The PDK used here is IHP SG13G2 with a modified .lib file: the timing, capacitance and power values were changed, while the .lef, .gds and wire RC files are unchanged. All results below are for the modified .lib, and differ from what the original PDK gives.

### config.mk
export PLATFORM = ihp-sg13g2
export DESIGN_NAME = ac_rle_sequencer
export DESIGN_NICKNAME = d
export VERILOG_FILES = /design/src/rtl/ac_rle_sequencer.sv
export SDC_FILE = /design/constraint.sdc
export NUM_CORES = 1
export LEC_CHECK = 0
export ABC_AREA = 1
export CORE_MARGIN = 20
export CORE_UTILIZATION = 60
export DETAILED_ROUTE_END_ITERATION = 7
export DONT_BUFFER_PORTS = 1
export GPL_ROUTABILITY_DRIVEN = 0
export LIB_FILES = /design/modified/sg13g2_stdcell_typ_1p20V_25C.lib
export PLACE_DENSITY = 0.84
export SLEW_MARGIN = 30
export SYNTH_ARGS = -nofsm -noshare
export SYNTH_HDL_FRONTEND = slang
export SYNTH_SLANG_ARGS = --single-unit
### constraint.sdc
create_clock -name clk -period 3.85 [get_ports clk]
set_clock_uncertainty 0.15 [all_clocks]
set_input_delay 0.385 -clock clk [delete_from_list [all_inputs] [get_ports clk]]
set_output_delay 0.385 -clock clk [all_outputs]
set_load 0.05 [all_outputs]
### src/rtl/ac_rle_sequencer.sv
// Zigzag AC run-length sequencer: buffers one coefficient block, queries an external
// last-non-zero scanner, then streams (run, coef) / ZRL / EOB symbols with a ready/valid handshake.
module ac_rle_sequencer #(
  parameter int unsigned MCU_SIZE      = 8,
  parameter int unsigned COEF_BITWIDTH = 12,
  parameter int unsigned IDX_BITWIDTH  = 6
) (
  input  logic                                        clk,
  input  logic                                        n_rst,
  input  logic [MCU_SIZE*MCU_SIZE*COEF_BITWIDTH-1:0]  i_data,
  input  logic                                        i_valid,
  output logic                                        o_ready,
  output logic                                        o_scan_start,
  input  logic [IDX_BITWIDTH-1:0]                     i_scan_idx,
  input  logic                                        i_scan_valid,
  output logic [3:0]                                  o_run,
  output logic [COEF_BITWIDTH-1:0]                    o_coef,
  output logic                                        o_zrl,
  output logic                                        o_eob,
  output logic                                        o_valid,
  input  logic                                        i_ready
);

  localparam int unsigned N  = MCU_SIZE * MCU_SIZE;
  localparam int unsigned CW = COEF_BITWIDTH;
  localparam int unsigned IW = IDX_BITWIDTH;
  localparam logic [IW-1:0] MAX_IDX = IW'(N - 1);

  typedef enum logic [2:0] {S_IDLE, S_START, S_SCAN, S_EMIT, S_EOB} state_e;

  state_e          state_q, state_d;
  logic [IW-1:0]   k_q, k_d;
  logic [3:0]      r_q, r_d;
  logic [IW-1:0]   last_q, last_d;
  logic            valid_q, valid_d;
  logic [3:0]      run_q, run_d;
  logic [CW-1:0]   coef_q, coef_d;
  logic            zrl_q, zrl_d;
  logic            eob_q, eob_d;
  logic            ready_q, ready_d;
  logic            scan_start_q, scan_start_d;
  logic [CW-1:0]   blk_q [N];

  logic            accept;
  logic            hs;
  logic            examine;
  logic [IW-1:0]   cur_k;
  logic [3:0]      cur_r;

  assign accept = (state_q == S_IDLE) && ready_q && i_valid;
  assign hs     = valid_q && i_ready;

  // Block buffer keeps the coefficients stable for the scanner and the emitter.
  always_ff @(posedge clk) begin
    if (accept) begin
      for (int i = 0; i < int'(N); i++) begin
        blk_q[i] <= i_data[i*CW +: CW];
      end
    end
  end

  always_comb begin
    state_d  = state_q;
    k_d      = k_q;
    r_d      = r_q;
    last_d   = last_q;
    valid_d  = valid_q;
    run_d    = run_q;
    coef_d   = coef_q;
    zrl_d    = zrl_q;
    eob_d    = eob_q;
    cur_k    = k_q;
    cur_r    = r_q;
    examine  = 1'b0;

    case (state_q)
      S_IDLE: begin
        k_d = IW'(1);
        r_d = 4'd0;
        if (accept) state_d = S_START;
      end
      S_START: state_d = S_SCAN;
      S_SCAN: begin
        if (i_scan_valid) begin
          last_d = i_scan_idx;
          k_d    = IW'(1);
          r_d    = 4'd0;
          if (i_scan_idx == '0) begin
            state_d = S_EOB;
            valid_d = 1'b1;
            eob_d   = 1'b1;
          end else begin
            state_d = S_EMIT;
          end
        end
      end
      S_EMIT: begin
        // An accepted symbol retires index k and the next index is examined in the same cycle.
        if (hs) begin
          if (k_q == last_q) begin
            valid_d = 1'b0;
            if (last_q == MAX_IDX) begin
              state_d = S_IDLE;
            end else begin
              state_d = S_EOB;
              valid_d = 1'b1;
              eob_d   = 1'b1;
              zrl_d   = 1'b0;
              run_d   = 4'd0;
              coef_d  = '0;
            end
          end else begin
            cur_k   = IW'(k_q + 1'b1);
            cur_r   = 4'd0;
            examine = 1'b1;
          end
        end else if (!valid_q) begin
          examine = 1'b1;
        end

        if (examine) begin
          valid_d = 1'b0;
          k_d     = cur_k;
          r_d     = cur_r;
          if (blk_q[cur_k] == '0) begin
            if (cur_r == 4'd15) begin
              valid_d = 1'b1;
              zrl_d   = 1'b1;
              run_d   = 4'd15;
              coef_d  = '0;
            end else begin
              k_d = IW'(cur_k + 1'b1);
              r_d = 4'(cur_r + 4'd1);
            end
          end else begin
            valid_d = 1'b1;
            zrl_d   = 1'b0;
            run_d   = cur_r;
            coef_d  = blk_q[cur_k];
          end
        end
      end
      S_EOB: begin
        if (i_ready) begin
          valid_d = 1'b0;
          state_d = S_IDLE;
        end
      end
      default: state_d = S_IDLE;
    endcase

    // Symbol fields read as zero whenever nothing is presented.
    if (!valid_d) begin
      run_d  = 4'd0;
      coef_d = '0;
      zrl_d  = 1'b0;
      eob_d  = 1'b0;
    end

    ready_d      = (state_d == S_IDLE);
    scan_start_d = (state_d == S_START);
  end

  always_ff @(posedge clk or negedge n_rst) begin
    if (!n_rst) begin
      state_q      <= S_IDLE;
      k_q          <= IW'(1);
      r_q          <= 4'd0;
      last_q       <= '0;
      valid_q      <= 1'b0;
      run_q        <= 4'd0;
      coef_q       <= '0;
      zrl_q        <= 1'b0;
      eob_q        <= 1'b0;
      ready_q      <= 1'b0;
      scan_start_q <= 1'b0;
    end else begin
      state_q      <= state_d;
      k_q          <= k_d;
      r_q          <= r_d;
      last_q       <= last_d;
      valid_q      <= valid_d;
      run_q        <= run_d;
      coef_q       <= coef_d;
      zrl_q        <= zrl_d;
      eob_q        <= eob_d;
      ready_q      <= ready_d;
      scan_start_q <= scan_start_d;
    end
  end

  assign o_ready      = ready_q;
  assign o_scan_start = scan_start_q;
  assign o_valid      = valid_q;
  assign o_run        = run_q;
  assign o_coef       = coef_q;
  assign o_zrl        = zrl_q;
  assign o_eob        = eob_q;

endmodule

### ihp-sg13g2_excerpts/config.mk
# Some lines of ihp-sg13g2/config.mk
# The design's config.mk overrides what is set with ?=.
export DONT_USE_CELLS += \
sg13g2_lgcp_1 \
sg13g2_sighold \
sg13g2_slgcp_1 \
sg13g2_dfrbp_2
export IO_PLACER_V ?= Metal2
export IO_PLACER_H ?= Metal3
export CORE_MARGIN ?= 17.5
export PLACE_DENSITY ?= 0.65
export MIN_ROUTING_LAYER    ?= Metal2
export MAX_ROUTING_LAYER    ?= Metal5
### ihp-sg13g2_excerpts/tech.lef
# Some lines of ihp-sg13g2/lef/sg13g2_tech.lef
LAYER Metal1
  TYPE ROUTING ;
  DIRECTION HORIZONTAL ;
  PITCH 0.42 ;
  WIDTH 0.16 ;
END Metal1
LAYER Metal2
  TYPE ROUTING ;
  DIRECTION VERTICAL ;
  PITCH 0.48 ;
  WIDTH 0.20 ;
END Metal2
LAYER Metal3
  TYPE ROUTING ;
  DIRECTION HORIZONTAL ;
  PITCH 0.42 ;
  WIDTH 0.20 ;
END Metal3
LAYER Metal4
  TYPE ROUTING ;
  DIRECTION VERTICAL ;
  PITCH 0.48 ;
  WIDTH 0.20 ;
END Metal4
LAYER Metal5
  TYPE ROUTING ;
  DIRECTION HORIZONTAL ;
  PITCH 0.42 ;
  WIDTH 0.20 ;
END Metal5
# Some lines of ihp-sg13g2/lef/sg13g2_stdcell.lef
SITE CoreSite
  CLASS CORE ;
  SIZE 0.48 BY 3.78 ;
END CoreSite
### ihp-sg13g2_excerpts/setRC.tcl
# Some lines of ihp-sg13g2/setRC.tcl
# Resistance in kohm and capacitance in pF, per um of wire. Final timing uses extracted values instead.
set_layer_rc -layer Metal2 -resistance 2.53519E-03 -capacitance 1.69121E-04
set_layer_rc -layer Metal3 -resistance 1.54329E-03 -capacitance 1.82832E-04
set_layer_rc -layer Metal4 -resistance 6.31424E-04 -capacitance 1.66454E-04
set_layer_rc -layer Metal5 -resistance 6.84051E-04 -capacitance 8.57431E-05
set_wire_rc -signal -resistance 2.07259E-03 -capacitance 1.73072E-04
set_wire_rc -clock -resistance 2.48603E-03 -capacitance 1.44812E-04
### ihp-sg13g2_excerpts/modified/cells.lib
/* Modified .lib (not the original IHP SG13G2 values) */
/* An excerpt, not the whole library; the values are the modified ones that the flow read. Cells:
   for some kinds of gate, the type with the most instances after synthesis of run 1. It also covers
   part of the worst setup path after synthesis of run 1. Some of that path's arcs have their delay
   table, with only the index points near the path's slews and loads. Where several tables fit an
   arc's edges, the slowest sets its delay; tables that set no delay on this path are left out. The
   other tables are samples, cut to their first index points. Other cells, attributes and tables are
   omitted. */
/* /design/modified/sg13g2_stdcell_typ_1p20V_25C.lib (modified) */
library (sg13g2_stdcell_typ_1p20V_25C) {
  delay_model : table_lookup;
  capacitive_load_unit (1,pf);
  leakage_power_unit : "1pW";
  time_unit : "1ns";
  voltage_unit : "1V";
  input_threshold_pct_fall : 50;
  input_threshold_pct_rise : 50;
  nom_voltage : 1.2;
  output_threshold_pct_fall : 50;
  output_threshold_pct_rise : 50;
  slew_lower_threshold_pct_fall : 20;
  slew_lower_threshold_pct_rise : 20;
  slew_upper_threshold_pct_fall : 80;
  slew_upper_threshold_pct_rise : 80;
  power_lut_template (POWER_7x7ds1) {
    variable_1 : input_transition_time;
    variable_2 : total_output_net_capacitance;
  }
  lu_table_template (TIMING_DELAY_7x7ds1) {
    variable_1 : input_net_transition;
    variable_2 : total_output_net_capacitance;
  }
  power_lut_template (passive_POWER_7x1ds1) {
    variable_1 : input_transition_time;
  }
  cell (sg13g2_a21oi_1) {
    area : 9.072;
    cell_leakage_power : 61.8176;
    pin (Y) {
      direction : "output";
      function : "!((A1*A2)+B1)";
    }
    pin (A1) {
      direction : "input";
      capacitance : 0.0037674;
    }
    pin (A2) {
      direction : "input";
      capacitance : 0.00381186;
    }
    pin (B1) {
      direction : "input";
      capacitance : 0.00359786;
    }
  }
  cell (sg13g2_a22oi_1) {
    area : 10.8486;
    pin (Y) {
      direction : "output";
      function : "!((A1*A2)+(B1*B2))";
      timing () {
        related_pin : "B1";
        timing_sense : negative_unate;
        timing_type : combinational;
        when : "(A1 * !A2)";
        cell_rise (TIMING_DELAY_7x7ds1) {
          index_1 ("0.0186, 0.0966");
          index_2 ("0.001, 0.0234");
          values ( \
            "0.0450396, 0.149535", \
            "0.0691989, 0.177929" \
          );
        }
      }
    }
    pin (A1) {
      direction : "input";
      capacitance : 0.00387951;
    }
    pin (A2) {
      direction : "input";
      capacitance : 0.00386961;
    }
    pin (B1) {
      direction : "input";
      capacitance : 0.00379734;
    }
    pin (B2) {
      direction : "input";
      capacitance : 0.00376924;
    }
  }
  cell (sg13g2_buf_1) {
    area : 7.2576;
    cell_leakage_power : 81.6346;
    pin (X) {
      direction : "output";
      function : "A";
    }
    pin (A) {
      direction : "input";
      capacitance : 0.00276134;
    }
  }
  cell (sg13g2_buf_16) {
    area : 45.36;
    pin (X) {
      direction : "output";
      function : "A";
      timing () {
        related_pin : "A";
        timing_sense : positive_unate;
        timing_type : combinational;
        cell_rise (TIMING_DELAY_7x7ds1) {
          index_1 ("0.0186, 0.0966");
          index_2 ("0.001, 0.3744");
          values ( \
            "0.075559, 0.175422", \
            "0.126373, 0.227848" \
          );
        }
      }
    }
    pin (A) {
      direction : "input";
      capacitance : 0.0208009;
    }
  }
  cell (sg13g2_buf_8) {
    area : 23.5872;
    pin (X) {
      direction : "output";
      function : "A";
      timing () {
        related_pin : "A";
        timing_sense : positive_unate;
        timing_type : combinational;
        cell_fall (TIMING_DELAY_7x7ds1) {
          index_1 ("0.0186, 0.0966, 0.174");
          index_2 ("0.001, 0.1872, 0.312");
          values ( \
            "0.0851051, 0.173588, 0.221808", \
            "0.135267, 0.225384, 0.273684", \
            "0.168665, 0.261703, 0.310023" \
          );
        }
      }
    }
    pin (A) {
      direction : "input";
      capacitance : 0.0104503;
    }
  }
  cell (sg13g2_dfrbpq_1) {
    area : 48.9888;
    cell_leakage_power : 178.681;
    pin (Q) {
      direction : "output";
      function : "IQ";
      timing () {
        related_pin : "CLK";
        timing_sense : non_unate;
        timing_type : rising_edge;
        cell_rise (TIMING_DELAY_7x7ds1) {
          index_1 ("0.0186, 0.0966");
          index_2 ("0.001, 0.0234");
          values ( \
            "0.142244, 0.201616", \
            "0.176434, 0.236329" \
          );
        }
      }
    }
    pin (CLK) {
      direction : "input";
      capacitance : 0.00368367;
      internal_power () {
        rise_power (passive_POWER_7x1ds1) {
          index_1 ("0.0186, 0.0966, 0.174");
          values ( \
            "0.0159074, 0.0153511, 0.0153891" \
          );
        }
      }
    }
    pin (D) {
      direction : "input";
      capacitance : 0.00188809;
    }
    pin (RESET_B) {
      direction : "input";
      capacitance : 0.00676526;
    }
    ff (IQ,IQN) {
      clear : "RESET_B'";
      clocked_on : "CLK";
      next_state : "D";
    }
  }
  cell (sg13g2_inv_1) {
    area : 5.4432;
    cell_leakage_power : 27.0914;
    pin (Y) {
      direction : "output";
      function : "!(A)";
      timing () {
        related_pin : "A";
        timing_sense : negative_unate;
        timing_type : combinational;
        cell_fall (TIMING_DELAY_7x7ds1) {
          index_1 ("0.0186, 0.0966");
          index_2 ("0.001, 0.0234");
          values ( \
            "0.0143163, 0.0519467", \
            "0.0285726, 0.084852" \
          );
        }
      }
    }
    pin (A) {
      direction : "input";
      capacitance : 0.00312552;
    }
  }
  cell (sg13g2_mux2_1) {
    area : 18.144;
    cell_leakage_power : 88.682;
    pin (X) {
      direction : "output";
      function : "(!S*A0)+(S*A1)";
      timing () {
        related_pin : "A0";
        timing_sense : positive_unate;
        timing_type : combinational;
        cell_rise (TIMING_DELAY_7x7ds1) {
          index_1 ("0.0186, 0.0966, 0.174");
          index_2 ("0.001, 0.0234, 0.039");
          values ( \
            "0.107312, 0.203237, 0.263532", \
            "0.155551, 0.251927, 0.312353", \
            "0.188377, 0.285966, 0.346587" \
          );
        }
      }
      internal_power () {
        related_pin : "S";
        rise_power (POWER_7x7ds1) {
          index_1 ("0.0186, 0.0966");
          index_2 ("0.001, 0.0234, 0.039");
          values ( \
            "0.0118906, 0.0123892, 0.0124252", \
            "0.0117709, 0.0122442, 0.0123207" \
          );
        }
      }
    }
    pin (A0) {
      direction : "input";
      capacitance : 0.00275274;
    }
    pin (A1) {
      direction : "input";
      capacitance : 0.00285576;
    }
    pin (S) {
      direction : "input";
      capacitance : 0.00499981;
    }
  }
  cell (sg13g2_nand2_1) {
    area : 7.2576;
    cell_leakage_power : 34.1232;
    pin (Y) {
      direction : "output";
      function : "!(A*B)";
    }
    pin (A) {
      direction : "input";
      capacitance : 0.00308795;
    }
    pin (B) {
      direction : "input";
      capacitance : 0.00318659;
    }
  }
  cell (sg13g2_nand2_2) {
    area : 10.8864;
    pin (Y) {
      direction : "output";
      function : "!(A*B)";
      timing () {
        related_pin : "A";
        timing_sense : negative_unate;
        timing_type : combinational;
        cell_fall (TIMING_DELAY_7x7ds1) {
          index_1 ("0.0186, 0.0966");
          index_2 ("0.001, 0.0468");
          values ( \
            "0.033866, 0.156754", \
            "0.0593703, 0.20726" \
          );
        }
      }
    }
    pin (A) {
      direction : "input";
      capacitance : 0.00598303;
    }
    pin (B) {
      direction : "input";
      capacitance : 0.00611305;
    }
  }
  cell (sg13g2_nor2_1) {
    area : 7.2576;
    cell_leakage_power : 49.7541;
    pin (Y) {
      direction : "output";
      function : "!(A+B)";
      internal_power () {
        related_pin : "B";
        rise_power (POWER_7x7ds1) {
          index_1 ("0.0186, 0.0966, 0.174");
          index_2 ("0.001, 0.0234, 0.039");
          values ( \
            "0.00341378, 0.00405229, 0.00405612", \
            "0.00328629, 0.00366519, 0.00371947", \
            "0.00352179, 0.00363139, 0.00366048" \
          );
        }
      }
    }
    pin (A) {
      direction : "input";
      capacitance : 0.00319271;
    }
    pin (B) {
      direction : "input";
      capacitance : 0.00306501;
    }
  }
  cell (sg13g2_nor2_2) {
    area : 10.8864;
    pin (Y) {
      direction : "output";
      function : "!(A+B)";
      timing () {
        related_pin : "B";
        timing_sense : negative_unate;
        timing_type : combinational;
        cell_rise (TIMING_DELAY_7x7ds1) {
          index_1 ("0.0186, 0.0966");
          index_2 ("0.001, 0.0234");
          values ( \
            "0.0245381, 0.0784606", \
            "0.0407521, 0.105261" \
          );
        }
      }
    }
    pin (A) {
      direction : "input";
      capacitance : 0.00609349;
    }
    pin (B) {
      direction : "input";
      capacitance : 0.00588454;
    }
  }
  cell (sg13g2_tiehi) {
    area : 7.2576;
    cell_leakage_power : 27.2911;
    pin (L_HI) {
      direction : "output";
      function : "1";
    }
  }
  cell (sg13g2_xnor2_1) {
    area : 14.5152;
    cell_leakage_power : 146.075;
    pin (Y) {
      direction : "output";
      function : "!(A^B)";
      timing () {
        related_pin : "A";
        timing_sense : non_unate;
        timing_type : combinational;
        cell_rise (TIMING_DELAY_7x7ds1) {
          index_1 ("0.0186, 0.0966, 0.174");
          index_2 ("0.001, 0.0234");
          values ( \
            "0.0511323, 0.17523", \
            "0.0770215, 0.205468", \
            "0.0931044, 0.231585" \
          );
        }
      }
    }
    pin (A) {
      direction : "input";
      capacitance : 0.00590288;
    }
    pin (B) {
      direction : "input";
      capacitance : 0.00534273;
    }
  }
}
The following results are with the modified .lib, not the original.
# Yosys cells after proc, flatten, opt, wreduce, memory -nomap -nowiden
# Memories as Yosys holds them, arrays and structs flattened.
# Cells that the tools add are included.
# totals
output_inout_bits,21
ram_bits,768
rom_bits,0
ff_bits,40
input_bits,779
mem_count,1
latchBits,0
word_cells,114
# memory_table
memory,words,word_bits,read_ports,rd_clocked_by_memory_dff,wr,line,text
blk_q,64,12,1,0,64,42,logic [CW-1:0] blk_q [N];
# op_classes
add_sub_neg,3
multipliers,0
n_bitwise,0
n_div,0
reduce_logical,11
n_lt_le_gt_ge,0
shifts,0
eq_ne,17
mux,71
# ops
cell,count
12-bit two-way mux,8
4-bit two-way mux,15
6-bit two-way mux,7
1-bit two-way mux,29
3-bit two-way mux,7
6-bit case mux with 3 select lines,1
"3-bit inequality test, second input constant",5
3-bit case mux with 5 select lines,1
"6-bit by 1-bit adder with 6-bit output, second input constant",2
12-bit zero test,1
4-bit case mux with 3 select lines,1
"3-bit by 1-bit == test with 1-bit output, second input constant",2
"3-bit by 2-bit == test with 1-bit output, second input constant",2
6-bit == test,1
"6-bit == test, second input constant",1
3-bit zero test,2
6-bit zero test,1
6-bit AND reduction,1
"4-bit by 1-bit adder with 4-bit output, second input constant",1
"4-bit == test, second input constant",1
"2-bit inequality test, second input constant",2
"3-bit == test, second input constant",1
1-bit logical AND,3
"3-bit by 1-bit inequality test with 1-bit output, second input constant",1
other kinds (6),6

# Logic depth before layout (Yosys ltp)
# Gate-level depths: netlist of run 1.
# depth
depth_word,11
depth_mapped,40

# Worst setup path after synthesis of run 1
# No wires, ideal clock.
# synth_path
kind,input-to-reg
start,in i_ready
end,"reg coef_q[1], in the netlist o_coef[1]"
path_buffers,9
setup_time_ns,0.105
arrival_time_ns,2.635
cell_stages,30
path_slack_ns,0.960
required_time_ns,3.595
path_cell_list,nand2_2 > nor2_2 > buf_8 > nor2_2 > buf_8 > nor2_2 > buf_16 > inv_8 > buf_16 > buf_16 > buf_16 > nor2_2 > nor3_1 > nor3_2 > nor3_1 > nor3_1 > nor2_2 > nor2_2 > nor2_2 > nor2_2 > nand2_2 > nor3_2 > nor2_2 > nor2_2 > buf_8 > a21oi_2 > buf_16 > buf_16 > a22oi_1 > inv_1
# synth_via
elab_chain_cells,9
word_cells_on_any_way,23
cone_classes,2 x eq/ne; 18 x mux; 2 x reduce/logical; 1 x memory
# synth_lines
element,line,text
"start, declared",21,input logic i_ready
1-bit logical AND,51,assign hs = valid_q && i_ready;
6-bit two-way mux or 4-bit two-way mux (tied branches),99,if (hs) begin
6-bit two-way mux or 4-bit two-way mux (tied branches),n/a,
memory read 64 x 12 bit or 4-bit == test (tied branches),n/a,
"12-bit zero test, or another cell as far along",125,if (blk_q[cur_k] == '0) begin
1-bit two-way mux or 12-bit two-way mux (tied branches),125,
1-bit two-way mux or 12-bit two-way mux (tied branches),121,if (examine) begin
1-bit case mux with 3 select lines or 12-bit two-way mux (tied branches),76,case (state_q)
2-bit by 1-bit inequality test with 1-bit output (no source line) or 12-bit two-way mux (tied branches),n/a,
"end signal, assigned",184,coef_q <= coef_d;
"end, declared",37,"logic [CW-1:0] coef_q, coef_d;"
# Parallel ways exist; a longest one is shown, timed or not. The select of a mux whose other input is x is not followed.
# A chain may end at the register's enable or synchronous reset.

# Worst setup path in the final report of run 1
# layout_path
start,in i_ready
end,"reg coef_q[3], in the netlist o_coef[3]"
# Same word-level chain as after synthesis.

# Cells and area after synthesis of run 1, for the excerpt's cell types
# synth_cells_by_type
cell_type,count,total_area_um2
dfrbpq_1,808,39583.0
mux2_1,717,13009.2
nor2_1,475,3447.4
inv_1,291,1584.0
a21oi_1,203,1841.6
nor2_2,164,1785.4
buf_1,101,733.0
nand2_1,78,566.1
buf_8,60,1415.2
a22oi_1,56,607.5
buf_16,32,1451.5
nand2_2,6,65.3
xnor2_1,3,43.5
tiehi,1,7.3
types not in the excerpt (16),851,8881.5
all cells,3846,75021.5

# Cell delays on the worst setup path before layout of run 1
# No wires, ideal clock.
# synth_launch
kind,input-to-reg
input_arrival_ns,0.3850
# synth_arcs
cell_type,arc,edges,in_slew_ns,fanout,output_load_pF,arc_delay_ns
nand2_2,A->Y,rise->fall,0.0000,5,0.0246,0.0879
nor2_2,A->Y,fall->rise,0.1292,1,0.0106,0.0804
buf_8,A->X,rise->rise,0.0568,7,0.0255,0.1134
nor2_2,B->Y,rise->fall,0.0376,1,0.0103,0.0300
buf_8,A->X,fall->fall,0.0220,8,0.0290,0.1006
nor2_2,B->Y,fall->rise,0.0358,1,0.0212,0.0787
buf_16,A->X,rise->rise,0.0834,8,0.1085,0.1469
inv_8,A->Y,rise->fall,0.0581,1,0.0204,0.0224
buf_16,A->X,fall->fall,0.0149,10,0.1112,0.1093
buf_16,A->X,fall->fall,0.0491,10,0.1723,0.1463
buf_16,A->X,fall->fall,0.0654,10,0.0436,0.1256
nor2_2,B->Y,fall->rise,0.0346,1,0.0031,0.0332
(+6 left out),n/a,n/a,n/a,n/a,n/a,n/a
nor2_2,A->Y,rise->fall,0.0376,2,0.0100,0.0333
nor2_2,A->Y,fall->rise,0.0236,2,0.0093,0.0519
nand2_2,A->Y,rise->fall,0.0447,1,0.0061,0.0570
nor3_2,A->Y,fall->rise,0.0433,4,0.0160,0.1148
nor2_2,B->Y,rise->fall,0.1093,4,0.0165,0.0598
nor2_2,B->Y,fall->rise,0.0445,1,0.0106,0.0546
buf_8,A->X,rise->rise,0.0516,8,0.0409,0.1183
a21oi_2,A1->Y,rise->fall,0.0473,1,0.0204,0.0710
buf_16,A->X,fall->fall,0.0639,9,0.0488,0.1259
buf_16,A->X,fall->fall,0.0358,10,0.0363,0.1048
a22oi_1,B1->Y,fall->rise,0.0315,1,0.0032,0.0593
inv_1,A->Y,rise->fall,0.0543,1,0.0019,0.0227
# synth_path_end
arrival_time_ns,2.6350
required_time_ns,3.5948
path_slack_ns,0.9597

The following results are with the modified .lib, not the original.
==> flow_results.xml, run 1 <==
<?xml version="1.0" encoding="UTF-8"?>
<metrics>
  <group name="sta">
    <metric name="final_critical_path_setup_slack" unit="ps">85.1</metric>
    <metric name="layout_min_cycle_time" unit="ps">3760</metric>
    <metric name="drv_slew" unit="">0</metric>
    <metric name="worst_hold_slack" unit="ps">135</metric>
    <metric name="tightest_slew" unit="ps">649</metric>
    <metric name="fin_tns_setup" unit="ps">0</metric>
    <metric name="hold_viol_final" unit="">0</metric>
    <metric name="timing.final.crit_share" unit="%">97.8</metric>
    <metric name="grt_setup_unrepaired" unit="">no</metric>
    <metric name="setup_violations" unit="">0</metric>
    <metric name="fanout_violations" unit="">1</metric>
    <metric name="fmax" unit="GHz">0.266</metric>
    <metric name="max_slew_margin" unit="%">74.1</metric>
  </group>
  <group name="floorplan">
    <metric name="starting_density" unit="%">61.1</metric>
    <metric name="die_x" unit="microns">394</metric>
    <metric name="design.portCount" unit="">800</metric>
    <metric name="die_outline_area" unit="sq um">155000</metric>
    <metric name="height_of_the_die" unit="microns">394</metric>
    <metric name="num_tap_cells" unit="">0</metric>
    <metric name="rows" unit="">92</metric>
    <metric name="core_area" unit="sq um">123000</metric>
  </group>
  <group name="final_layout">
    <metric name="area_delta_synth_final" unit="%">31.8</metric>
    <metric name="final_layout_size_suffix_gt1_share" unit="%">9.54</metric>
    <metric name="final_net_count" unit="">6485</metric>
  </group>
  <group name="placed_design">
    <metric name="hpwl_after_detailed_placement" unit="mm">159</metric>
    <metric name="place.port_buffers" unit="">0</metric>
    <metric name="placement.setup.worst_slack" unit="ps">70.6</metric>
  </group>
  <group name="critical_path">
    <metric name="worstPathRequired" unit="ps">4140</metric>
    <metric name="crit_path_frequent_cell" unit="">sg13g2_nor2_2</metric>
    <metric name="timing.setup.critical_path_class" unit="">in -&gt; reg</metric>
    <metric name="crit_fanout" unit="">8</metric>
    <metric name="startpoint_type" unit="">input pin</metric>
    <metric name="critical_path.max_stage_delay" unit="ps">580</metric>
    <metric name="slowest_stage_cell_crit_path" unit="">sg13g2_dlygate4sd3_1</metric>
    <metric name="critPathCaptureType" unit="">flop</metric>
    <metric name="arrival" unit="ps">4060</metric>
    <metric name="r2r_slack" unit="ps">190</metric>
  </group>
  <group name="global_route">
    <metric name="grt_pass1_wl" unit="mm">356</metric>
    <metric name="grtUsagemetal3" unit="%">28.6</metric>
    <metric name="gr-usage-metal4" unit="%">6.70</metric>
    <metric name="antenna_found_initial" unit="">10</metric>
    <metric name="largest_net_degree_at_the_start_of_global_routing" unit="">41</metric>
    <metric name="grt_pass1_vias" unit="">37600</metric>
    <metric name="track_usage" unit="%">21.2</metric>
    <metric name="grt_busiest_layer" unit="">Metal2</metric>
    <metric name="grt.metal2_usage" unit="%">52.4</metric>
    <metric name="globalRoute.totalOverflow" unit="">0</metric>
  </group>
  <group name="synth">
    <metric name="synth_top_cell_by_area" unit="">sg13g2_dfrbpq_1</metric>
    <metric name="post_synthesis_register_bit_count" unit="">808</metric>
    <metric name="ys.warnings.count" unit="">1</metric>
    <metric name="syn-mean-instance-area" unit="sq um">19.5</metric>
    <metric name="seq_area_frac_synth" unit="%">52.8</metric>
    <metric name="synth.cell_area" unit="sq um">75000</metric>
    <metric name="synth_top_area_share" unit="%">52.8</metric>
    <metric name="post_synthesis_cell_type_count" unit="">30</metric>
    <metric name="syn_inst" unit="">3846</metric>
    <metric name="synth_top_cells_by_area" unit="">sg13g2_dfrbpq_1 (53%), sg13g2_mux2_1 (17%), sg13g2_nor3_1 (4.6%), sg13g2_nor2_1 (4.6%), sg13g2_nor2b_1 (2.7%)</metric>
  </group>
  <group name="pwr">
    <metric name="combinational_cell_fraction_of_total_power" unit="%">27.3</metric>
    <metric name="report.power.total" unit="mW">49.2</metric>
    <metric name="power_per_cell_area" unit="nW/um^2">498</metric>
    <metric name="clockPowerShare" unit="%">19.4</metric>
    <metric name="seq_power_share" unit="%">53.3</metric>
    <metric name="intPower" unit="mW">37.2</metric>
    <metric name="leakagePower" unit="nW">1300</metric>
    <metric name="power.switching_fraction" unit="%">24.5</metric>
    <metric name="switchingPower" unit="mW">12.0</metric>
    <metric name="vdd.ir_drop.worst" unit="mV">14.3</metric>
  </group>
  <group name="cts">
    <metric name="tritoncts_clock_tree" unit="">done</metric>
    <metric name="clkTransAtPathRegs" unit="ps">40</metric>
    <metric name="cts_h_tree_depth" unit="">4</metric>
    <metric name="clock_sink_count" unit="">808</metric>
    <metric name="tritoncts.num_buffers" unit="">118</metric>
    <metric name="clkLatencyLatePin" unit="ps">560</metric>
    <metric name="cts_root_buffer" unit="">sg13g2_buf_16</metric>
    <metric name="ctsLongestPathBuffers" unit="">3</metric>
  </group>
  <group name="run">
    <metric name="maxCapViolations" unit="">0</metric>
  </group>
  <group name="route">
    <metric name="totalWireLength" unit="mm">261</metric>
    <metric name="detailroute.via_count" unit="">39600</metric>
    <metric name="antenna_violating_nets_post_route" unit="">0</metric>
    <metric name="avgViaCountPerCell" unit="">6.92</metric>
    <metric name="drc_errors" unit="">0</metric>
    <metric name="initialDrtViolationCount" unit="">5200</metric>
    <metric name="drtPass1Iterations" unit="">8</metric>
    <metric name="wl_per_cell" unit="microns">45.6</metric>
  </group>
  <group name="outcome">
    <metric name="failing_checks" unit="">fanout limit</metric>
    <metric name="outcome" unit="">finished, violations left</metric>
  </group>
  <group name="worst_hold_path">
    <metric name="hold_path_class" unit="">reg -&gt; reg</metric>
  </group>
</metrics>
[placed cells by master (no fill, tap or decap), types with 22 or more instances in the layout]
cell type,count
sg13g2_dfrbpq_1,808
sg13g2_dlygate4sd3_1,786
sg13g2_tiehi,768
sg13g2_mux2_1,717
sg13g2_nor2_1,472
sg13g2_nor3_1,380
sg13g2_buf_1,325
sg13g2_inv_1,291
sg13g2_nor2b_1,220
sg13g2_a21oi_1,203
sg13g2_nor2_2,167
sg13g2_buf_16,129
sg13g2_buf_2,80
sg13g2_nand2_1,78
sg13g2_nor3_2,78
sg13g2_a22oi_1,56
sg13g2_a21o_1,52
sg13g2_buf_8,23
sg13g2_buf_4,22
[stage by stage]
step | instance area [sq um] | util [%] | std cells
floorplan | 80600 | - | 4613
global placement | 80000 | 65.1 | 4789
detailed placement | 80000 | 65.1 | 4789
CTS | 98700 | 80.3 | 5704
global route | 98800 | 80.5 | 5720
finish | 98800 | 80.5 | 5721
[cell type report]
| class | instances | area (sq um) |
|---|---|---|
| sequential | 808 | 39600 |
| multi-input combinational | 2469 | 29300 |
| fill | 3740 | 24000 |
| timing repair buffer | 1236 | 16800 |
| clock buffer | 129 | 5850 |
| tie | 768 | 5570 |
| inverter | 305 | 1740 |
| antenna | 6 | 32.7 |
[critical path: cells and delay by family]
family / cells / cell delay [ps]
buf+inv: 7 / 1730
simple gates: 17 / 1750
compound gates: 2 / 200
[repair_timing]
action | in CTS | in global routing
hold buffers | 786 | 0
setup endpoints to repair | 0 | 23
hold endpoints to repair | 824 | 0
setup buffers | 0 | 5
resized for setup | 0 | 16
[final timing paths]
path | from | to | cells after the start
worst max register to register | k_q[1] | o_coef[3] | 26
worst max-delay path | i_ready | o_coef[3] | 26
min in group asynchronous | n_rst | o_scan_start | 2
worst min-delay path | r_q[0] | r_q[0] | 2
worst min register to register | r_q[0] | r_q[0] | 2
max in group asynchronous | n_rst | k_q[5] | 4
[sequential cells by signal, summed over array words and instances (netlist names)]
register,count
o_scan_start,1
o_eob,1
o_run,4
o_valid,1
o_ready,1
o_zrl,1
o_coef,12
blk_q,768
k_q,6
state_q,3
r_q,4
last_q,6
[cell usage after synthesis]
master	n
sg13g2_dfrbpq_1	808
sg13g2_mux2_1	717
sg13g2_nor2_1	475
sg13g2_nor3_1	382
sg13g2_inv_1	291
sg13g2_nor2b_1	220
sg13g2_a21oi_1	203
sg13g2_nor2_2	164
sg13g2_buf_1	101
sg13g2_nand2_1	78
sg13g2_nor3_2	76
sg13g2_buf_8	60
sg13g2_a22oi_1	56
sg13g2_a21o_1	52
sg13g2_buf_4	37
sg13g2_buf_2	33
sg13g2_buf_16	32
sg13g2_a21oi_2	13
sg13g2_inv_2	8
sg13g2_nor4_1	8
sg13g2_nor2b_2	7
sg13g2_nand2_2	6
sg13g2_nor4_2	6
sg13g2_inv_8	4
sg13g2_xnor2_1	3
sg13g2_inv_4	2
sg13g2_a221oi_1	1
sg13g2_nand3_1	1
sg13g2_nand4_1	1
sg13g2_tiehi	1
[cells by family after synthesis]
family	Yosys count	share of synthesized area (%)
and+or+nand+nor	1424	17.2
muxes	717	17.3
buffers and inverters	568	8.23
AOI/OAI and AO/OA	325	4.42
xor gates and xnor gates	3	0.0580
other	1	0.00967
DFF	808	52.8
[power groups by stage]
stage	Combinational, mW	Clock, mW	Sequential [mW]
2_1_floorplan	10.2	0	25.2
3_3_place_gp	11.2	0	25.9
3_5_place_dp	11.5	0	25.9
4_1_cts	12.3	9.18	25.8
5_1_grt	14.1	9.75	26.4
6_report	13.5	9.56	26.2
[metal layers]
layer,vias to the layer above,wire length [microns]
Metal1,16500,-
Metal2,19000,118000
Metal3,3964,99100
Metal4,160,42800
Metal5,-,1150
No activity file was read; power rests on OpenSTA's default activity.
==> run 2: changes to the inputs <==
clock period = 4.3 ns   (was 3.85 ns; I/O delays follow)
The following results are with the modified .lib, not the original.
==> flow_results.xml, run 2 (same netlist as run 1, synthesis figures left out) <==
<?xml version="1.0" encoding="UTF-8"?>
<metrics>
  <group name="floorplan">
    <metric name="die_outline_area" unit="sq um">155000</metric>
    <metric name="design.portCount" unit="">800</metric>
    <metric name="core_area" unit="sq um">123000</metric>
    <metric name="rows" unit="">92</metric>
    <metric name="height_of_the_die" unit="microns">394</metric>
    <metric name="die_x" unit="microns">394</metric>
    <metric name="starting_density" unit="%">61.1</metric>
    <metric name="num_tap_cells" unit="">0</metric>
  </group>
  <group name="sta">
    <metric name="fanout_violations" unit="">1</metric>
    <metric name="hold_viol_final" unit="">0</metric>
    <metric name="tightest_slew" unit="ps">823</metric>
    <metric name="drv_slew" unit="">0</metric>
    <metric name="fmax" unit="GHz">0.239</metric>
    <metric name="timing.final.crit_share" unit="%">97.3</metric>
    <metric name="max_slew_margin" unit="%">67.2</metric>
    <metric name="setup_violations" unit="">0</metric>
    <metric name="final_critical_path_setup_slack" unit="ps">118</metric>
    <metric name="layout_min_cycle_time" unit="ps">4180</metric>
    <metric name="grt_setup_unrepaired" unit="">no</metric>
    <metric name="fin_tns_setup" unit="ps">0</metric>
  </group>
  <group name="pwr">
    <metric name="switchingPower" unit="mW">10.8</metric>
    <metric name="power.switching_fraction" unit="%">24.6</metric>
    <metric name="power_per_cell_area" unit="nW/um^2">447</metric>
    <metric name="intPower" unit="mW">33.1</metric>
    <metric name="clockPowerShare" unit="%">19.5</metric>
    <metric name="vdd.ir_drop.worst" unit="mV">14.0</metric>
    <metric name="leakagePower" unit="nW">1300</metric>
    <metric name="combinational_cell_fraction_of_total_power" unit="%">27.0</metric>
    <metric name="seq_power_share" unit="%">53.6</metric>
  </group>
  <group name="final_layout">
    <metric name="final_net_count" unit="">6468</metric>
    <metric name="final_cell_mix" unit="">sg13g2_dfrbpq_1 (808), sg13g2_dlygate4sd3_1 (780), sg13g2_tiehi (768)</metric>
    <metric name="final_core_utilization" unit="%">80.0</metric>
    <metric name="n_fill_cell" unit="">3788</metric>
    <metric name="top_register" unit="">blk_q</metric>
    <metric name="final_layout_size_suffix_gt1_share" unit="%">8.39</metric>
    <metric name="stdcell_area" unit="sq um">98300</metric>
    <metric name="area_delta_synth_final" unit="%">31.0</metric>
    <metric name="layout_commonest_cell" unit="">sg13g2_dfrbpq_1</metric>
    <metric name="max_reg_flops" unit="">768</metric>
  </group>
  <group name="cts">
    <metric name="ctsLongestPathBuffers" unit="">3</metric>
    <metric name="cts_root_buffer" unit="">sg13g2_buf_16</metric>
    <metric name="tritoncts.num_buffers" unit="">118</metric>
    <metric name="cts_h_tree_depth" unit="">4</metric>
    <metric name="clkLatencyLatePin" unit="ps">560</metric>
    <metric name="clkTransAtPathRegs" unit="ps">40</metric>
    <metric name="tritoncts_clock_tree" unit="">done</metric>
    <metric name="clock_sink_count" unit="">808</metric>
    <metric name="cts_post_setup_buffers_inserted" unit="">0</metric>
  </group>
  <group name="global_route">
    <metric name="globalRoute.totalOverflow" unit="">0</metric>
    <metric name="antenna_found_initial" unit="">5</metric>
    <metric name="largest_net_degree_at_the_start_of_global_routing" unit="">41</metric>
    <metric name="grt_pass1_wl" unit="mm">357</metric>
    <metric name="track_usage" unit="%">21.3</metric>
    <metric name="grt_pass1_vias" unit="">37500</metric>
  </group>
  <group name="route">
    <metric name="avgViaCountPerCell" unit="">6.93</metric>
    <metric name="wl_per_cell" unit="microns">46.1</metric>
    <metric name="detailroute.via_count" unit="">39500</metric>
    <metric name="antenna_violating_nets_post_route" unit="">0</metric>
    <metric name="drtPass1Iterations" unit="">5</metric>
    <metric name="drc_errors" unit="">0</metric>
    <metric name="totalWireLength" unit="mm">263</metric>
    <metric name="initialDrtViolationCount" unit="">4494</metric>
  </group>
  <group name="critical_path">
    <metric name="reg2reg_to" unit="">o_coef[6]</metric>
    <metric name="r2r_slack" unit="ps">300</metric>
    <metric name="arrival" unit="ps">4470</metric>
    <metric name="crit_path_frequent_cell" unit="">sg13g2_nor2_2</metric>
    <metric name="slowest_stage_cell_crit_path" unit="">sg13g2_dlygate4sd3_1</metric>
    <metric name="worst-r2r-cell-count" unit="">33</metric>
    <metric name="crit_fanout" unit="">8</metric>
    <metric name="worstPathRequired" unit="ps">4590</metric>
    <metric name="rr_startpoint" unit="">k_q[3]</metric>
    <metric name="critical_path.max_stage_delay" unit="ps">600</metric>
    <metric name="startpoint_type" unit="">input pin</metric>
    <metric name="timing.setup.critical_path_class" unit="">in -&gt; reg</metric>
    <metric name="critPathCaptureType" unit="">flop</metric>
  </group>
  <group name="outcome">
    <metric name="outcome" unit="">finished, violations left</metric>
    <metric name="failing_checks" unit="">fanout limit</metric>
  </group>
  <group name="worst_hold_path">
    <metric name="hold_path_class" unit="">reg -&gt; reg</metric>
    <metric name="holdPathEnd" unit="">r_q[3]</metric>
    <metric name="min_delay_path_depth" unit="">2</metric>
    <metric name="hp-start" unit="">r_q[3]</metric>
  </group>
  <group name="placed_design">
    <metric name="placement.setup.worst_slack" unit="ps">326</metric>
    <metric name="placement.cell_area" unit="sq um">79600</metric>
    <metric name="hpwl_after_detailed_placement" unit="mm">158</metric>
    <metric name="place.port_buffers" unit="">0</metric>
  </group>
  <group name="run">
    <metric name="maxCapViolations" unit="">0</metric>
  </group>
</metrics>
## run 2: cell types whose count changed in the layout (fill, tap and decap cells not counted), sizes merged
cell	previous run	this run
antennanp	6	1
buf	579	568
dlygate4sd3	786	780
## run 2: worst max-delay path by stage
stage / startpoint / end / slack [ps] / cells past startpoint
floorplan: i_ready / o_coef[1] / 1360 / 30
global placement: i_ready / o_coef[1] / 360 / 25
detailed placement: i_ready / o_coef[2] / 330 / 25
CTS: i_ready / o_coef[2] / 250 / 26
global route: i_ready / o_coef[4] / 10 / 31
finish: i_ready / o_coef[4] / 120 / 26
## run 2: area by class of cell
cell class / count / area, sq um / share of cell area [%]
Antenna cell: 1 / 5.44 / 0.00554
Clock buffer: 129 / 5850 / 5.96
Inverter: 305 / 1740 / 1.77
Multi-Input combinational cell: 2469 / 29300 / 29.8
Sequential cell: 808 / 39600 / 40.3
Tie cell: 768 / 5570 / 5.67
Timing Repair Buffer: 1219 / 16200 / 16.5
## run 2: layer usage
layer   routed length [microns]  global-route usage (%)  vias up  part of all wire, %
Metal3                    99900                    28.6     3815                   38
Metal1                        -                       -    16400                    -
Metal4                    43500                    7.25      140                   17
Metal5                     1030                  0.0768        -                 0.39
Metal2                   119000                    52.1    19100                   45
## run 2: per-stage QoR
stage | instances | hold WS [ps] | power, mW
floorplan | 4613 | 102 | 31.8
global placement | 4781 | 116 | 33.1
detailed placement | 4783 | 127 | 33.3
CTS | 5692 | 137 | 42.1
global route | 5699 | 153 | 44.8
finish | 5699 | 142 | 43.9
## run 2: repair_timing
action,4_1_cts,5_1_grt
hold endpoints to repair,823,0
endpoints found under the setup margin,0,10
gates resized for setup,0,2
hold buffers,780,0
## run 2: power groups by stage
| stage | Clock, mW | Combinational (mW) | Sequential [mW] |
|---|---|---|---|
| after floorplan | 0 | 9.15 | 22.6 |
| after global placement | 0 | 9.85 | 23.2 |
| after detailed placement | 0 | 10.1 | 23.3 |
| after CTS | 8.22 | 10.8 | 23.1 |
| after global routing | 8.72 | 12.4 | 23.6 |
| final | 8.55 | 11.8 | 23.5 |
## run 2: worst max-delay path: cells and delay by family
kind	cells	cell delay [ps]
simple gates	17	1940
buf+inv	7	1890
compound gates	2	200
==> run 3: changes to the inputs <==
PLACE_DENSITY = 0.89   (was 0.84)
clock period = 4.17 ns   (was 4.3 ns; I/O delays follow)
The following results are with the modified .lib, not the original.
==> flow_results.xml, run 3 (same netlist as run 1, synthesis figures left out) <==
<?xml version="1.0" encoding="UTF-8"?>
<metrics>
  <group name="route">
    <metric name="routed-wl-metal4" unit="mm">53.7</metric>
    <metric name="drtPass1Iterations" unit="">5</metric>
    <metric name="wl_per_cell" unit="microns">48.9</metric>
    <metric name="initialDrtViolationCount" unit="">6051</metric>
    <metric name="antenna_violating_nets_post_route" unit="">0</metric>
    <metric name="drc_errors" unit="">0</metric>
    <metric name="dr_wl_metal3" unit="mm">102</metric>
    <metric name="route.layer.metal2.wl" unit="mm">121</metric>
    <metric name="detailroute.via_count" unit="">41100</metric>
    <metric name="totalWireLength" unit="mm">278</metric>
    <metric name="avgViaCountPerCell" unit="">7.22</metric>
  </group>
  <group name="sta">
    <metric name="fanout_violations" unit="">1</metric>
    <metric name="fmax" unit="GHz">0.245</metric>
    <metric name="worst_hold_slack" unit="ps">136</metric>
    <metric name="drv_slew" unit="">0</metric>
    <metric name="timing.final.crit_share" unit="%">98.0</metric>
    <metric name="layout_min_cycle_time" unit="ps">4090</metric>
    <metric name="tightest_slew" unit="ps">1060</metric>
    <metric name="max_slew_margin" unit="%">57.9</metric>
    <metric name="hold_viol_final" unit="">0</metric>
    <metric name="setup_violations" unit="">0</metric>
    <metric name="fin_tns_setup" unit="ps">0</metric>
    <metric name="final_critical_path_setup_slack" unit="ps">84.6</metric>
  </group>
  <group name="final_layout">
    <metric name="finalNonFillerCells" unit="">5693</metric>
    <metric name="final_core_utilization" unit="%">80.0</metric>
    <metric name="stdcell_area" unit="sq um">98300</metric>
    <metric name="final_net_count" unit="">6462</metric>
    <metric name="final_layout_size_suffix_gt1_share" unit="%">8.77</metric>
    <metric name="max_reg_flops" unit="">768</metric>
    <metric name="area_delta_synth_final" unit="%">31.0</metric>
    <metric name="top_register" unit="">blk_q</metric>
    <metric name="n_fill_cell" unit="">3677</metric>
    <metric name="final_cell_mix" unit="">sg13g2_dfrbpq_1 (808), sg13g2_dlygate4sd3_1 (783), sg13g2_tiehi (768)</metric>
    <metric name="layout_commonest_cell" unit="">sg13g2_dfrbpq_1</metric>
  </group>
  <group name="outcome">
    <metric name="outcome" unit="">finished, violations left</metric>
    <metric name="failing_checks" unit="">fanout limit</metric>
  </group>
  <group name="critical_path">
    <metric name="rr_startpoint" unit="">k_q[3]</metric>
    <metric name="startpoint_type" unit="">input pin</metric>
    <metric name="arrival" unit="ps">4380</metric>
    <metric name="worstPathRequired" unit="ps">4460</metric>
    <metric name="crit_fanout" unit="">8</metric>
    <metric name="timing.setup.critical_path_class" unit="">in -&gt; reg</metric>
    <metric name="critPathCaptureType" unit="">flop</metric>
    <metric name="startpoint" unit="">i_ready</metric>
  </group>
  <group name="placed_design">
    <metric name="dpl.cell_count" unit="">4769</metric>
    <metric name="place.port_buffers" unit="">0</metric>
    <metric name="placement.setup.worst_slack" unit="ps">178</metric>
    <metric name="placement.cell_area" unit="sq um">79500</metric>
    <metric name="hpwl_after_detailed_placement" unit="mm">158</metric>
  </group>
  <group name="floorplan">
    <metric name="height_of_the_die" unit="microns">394</metric>
    <metric name="rows" unit="">92</metric>
    <metric name="starting_density" unit="%">61.1</metric>
    <metric name="num_tap_cells" unit="">0</metric>
    <metric name="die_outline_area" unit="sq um">155000</metric>
    <metric name="core_area" unit="sq um">123000</metric>
    <metric name="die_x" unit="microns">394</metric>
    <metric name="design.portCount" unit="">800</metric>
  </group>
  <group name="global_route">
    <metric name="grt_pass1_wl" unit="mm">376</metric>
    <metric name="globalRoute.totalOverflow" unit="">0</metric>
    <metric name="antenna_found_initial" unit="">4</metric>
    <metric name="track_usage" unit="%">22.5</metric>
    <metric name="largest_net_degree_at_the_start_of_global_routing" unit="">41</metric>
    <metric name="grt_pass1_vias" unit="">38400</metric>
  </group>
  <group name="cts">
    <metric name="clock_sink_count" unit="">808</metric>
    <metric name="clkLatencyLatePin" unit="ps">560</metric>
    <metric name="cts_h_tree_depth" unit="">4</metric>
    <metric name="ctsLongestPathBuffers" unit="">3</metric>
    <metric name="tritoncts_clock_tree" unit="">done</metric>
    <metric name="cts_root_buffer" unit="">sg13g2_buf_16</metric>
    <metric name="clkTransAtPathRegs" unit="ps">40</metric>
    <metric name="tritoncts.num_buffers" unit="">118</metric>
  </group>
  <group name="pwr">
    <metric name="vdd.ir_drop.worst" unit="mV">15.2</metric>
    <metric name="report.power.total" unit="mW">45.8</metric>
    <metric name="power_per_cell_area" unit="nW/um^2">466</metric>
    <metric name="leakagePower" unit="nW">1310</metric>
  </group>
  <group name="worst_hold_path">
    <metric name="hold_path_class" unit="">reg -&gt; reg</metric>
    <metric name="hp-start" unit="">r_q[3]</metric>
  </group>
  <group name="run">
    <metric name="maxCapViolations" unit="">0</metric>
  </group>
</metrics>
run 3: worst paths after layout:
path,endpoint,cells after the start,slack [ps]
min in group asynchronous,o_scan_start,2,740
setup reg to reg,o_coef[11],32,170
setup / recovery,o_coef[11],27,80
max in group asynchronous,o_coef[3],4,2250
hold reg to reg,r_q[3],2,140
hold / removal,r_q[3],2,140
run 3: worst max-delay path, stage by stage:
cell and delay, ps:
sg13g2_dlygate4sd3_1 590, sg13g2_nand2_2 200, sg13g2_nor3_2 200, sg13g2_nor2_2 70
sg13g2_buf_2 160, sg13g2_buf_2 170, sg13g2_inv_8 70, sg13g2_buf_2 230
sg13g2_buf_2 260, sg13g2_buf_1 270, sg13g2_nor2_1 100, sg13g2_nor3_1 180
sg13g2_nor3_1 80, sg13g2_nor3_1 150, sg13g2_nor3_2 60, sg13g2_nor2_1 140
sg13g2_nor2_2 50, sg13g2_nor2_2 130, sg13g2_nor2_2 50, sg13g2_nand2_2 70
sg13g2_nor3_2 50, sg13g2_nor2_2 80, sg13g2_nor2_2 50, sg13g2_a21oi_2 90
sg13g2_buf_1 290, sg13g2_a22oi_1 100, sg13g2_inv_1 30
run 3: metal layers:
metal / track usage, % / share of wire, % / vias to the layer above
Metal5: 0.103 / 0.58 / -
Metal2: 55.2 / 44 / 19700
Metal3: 29.2 / 37 / 4712
Metal1: - / - / 16500
Metal4: 9.05 / 19 / 242
run 3: layout make-up:
| type | instances | area [sq um] | area share, % |
|---|---|---|---|
| Timing Repair Buffer | 1213 | 16300 | 16.5 |
| Multi-Input combinational cell | 2469 | 29300 | 29.8 |
| Tie cell | 768 | 5570 | 5.67 |
| Clock buffer | 129 | 5850 | 5.95 |
| Sequential cell | 808 | 39600 | 40.3 |
| Antenna cell | 1 | 5.44 | 0.00554 |
| Inverter | 305 | 1740 | 1.77 |
run 3: timing repair:
| action | CTS | global route |
|---|---|---|
| setup endpoints to repair | 0 | 20 |
| setup buffers | 0 | 4 |
| resized for setup | 0 | 6 |
| hold buffers | 783 | 0 |
| hold endpoints to repair | 822 | 0 |
run 3: power breakdown:
group | switching [mW] | total [mW] | internal, mW
Clock | 3.18 | 8.91 | 5.73
Combinational | 6.27 | 12.5 | 6.23
Sequential | 2.20 | 24.4 | 22.2
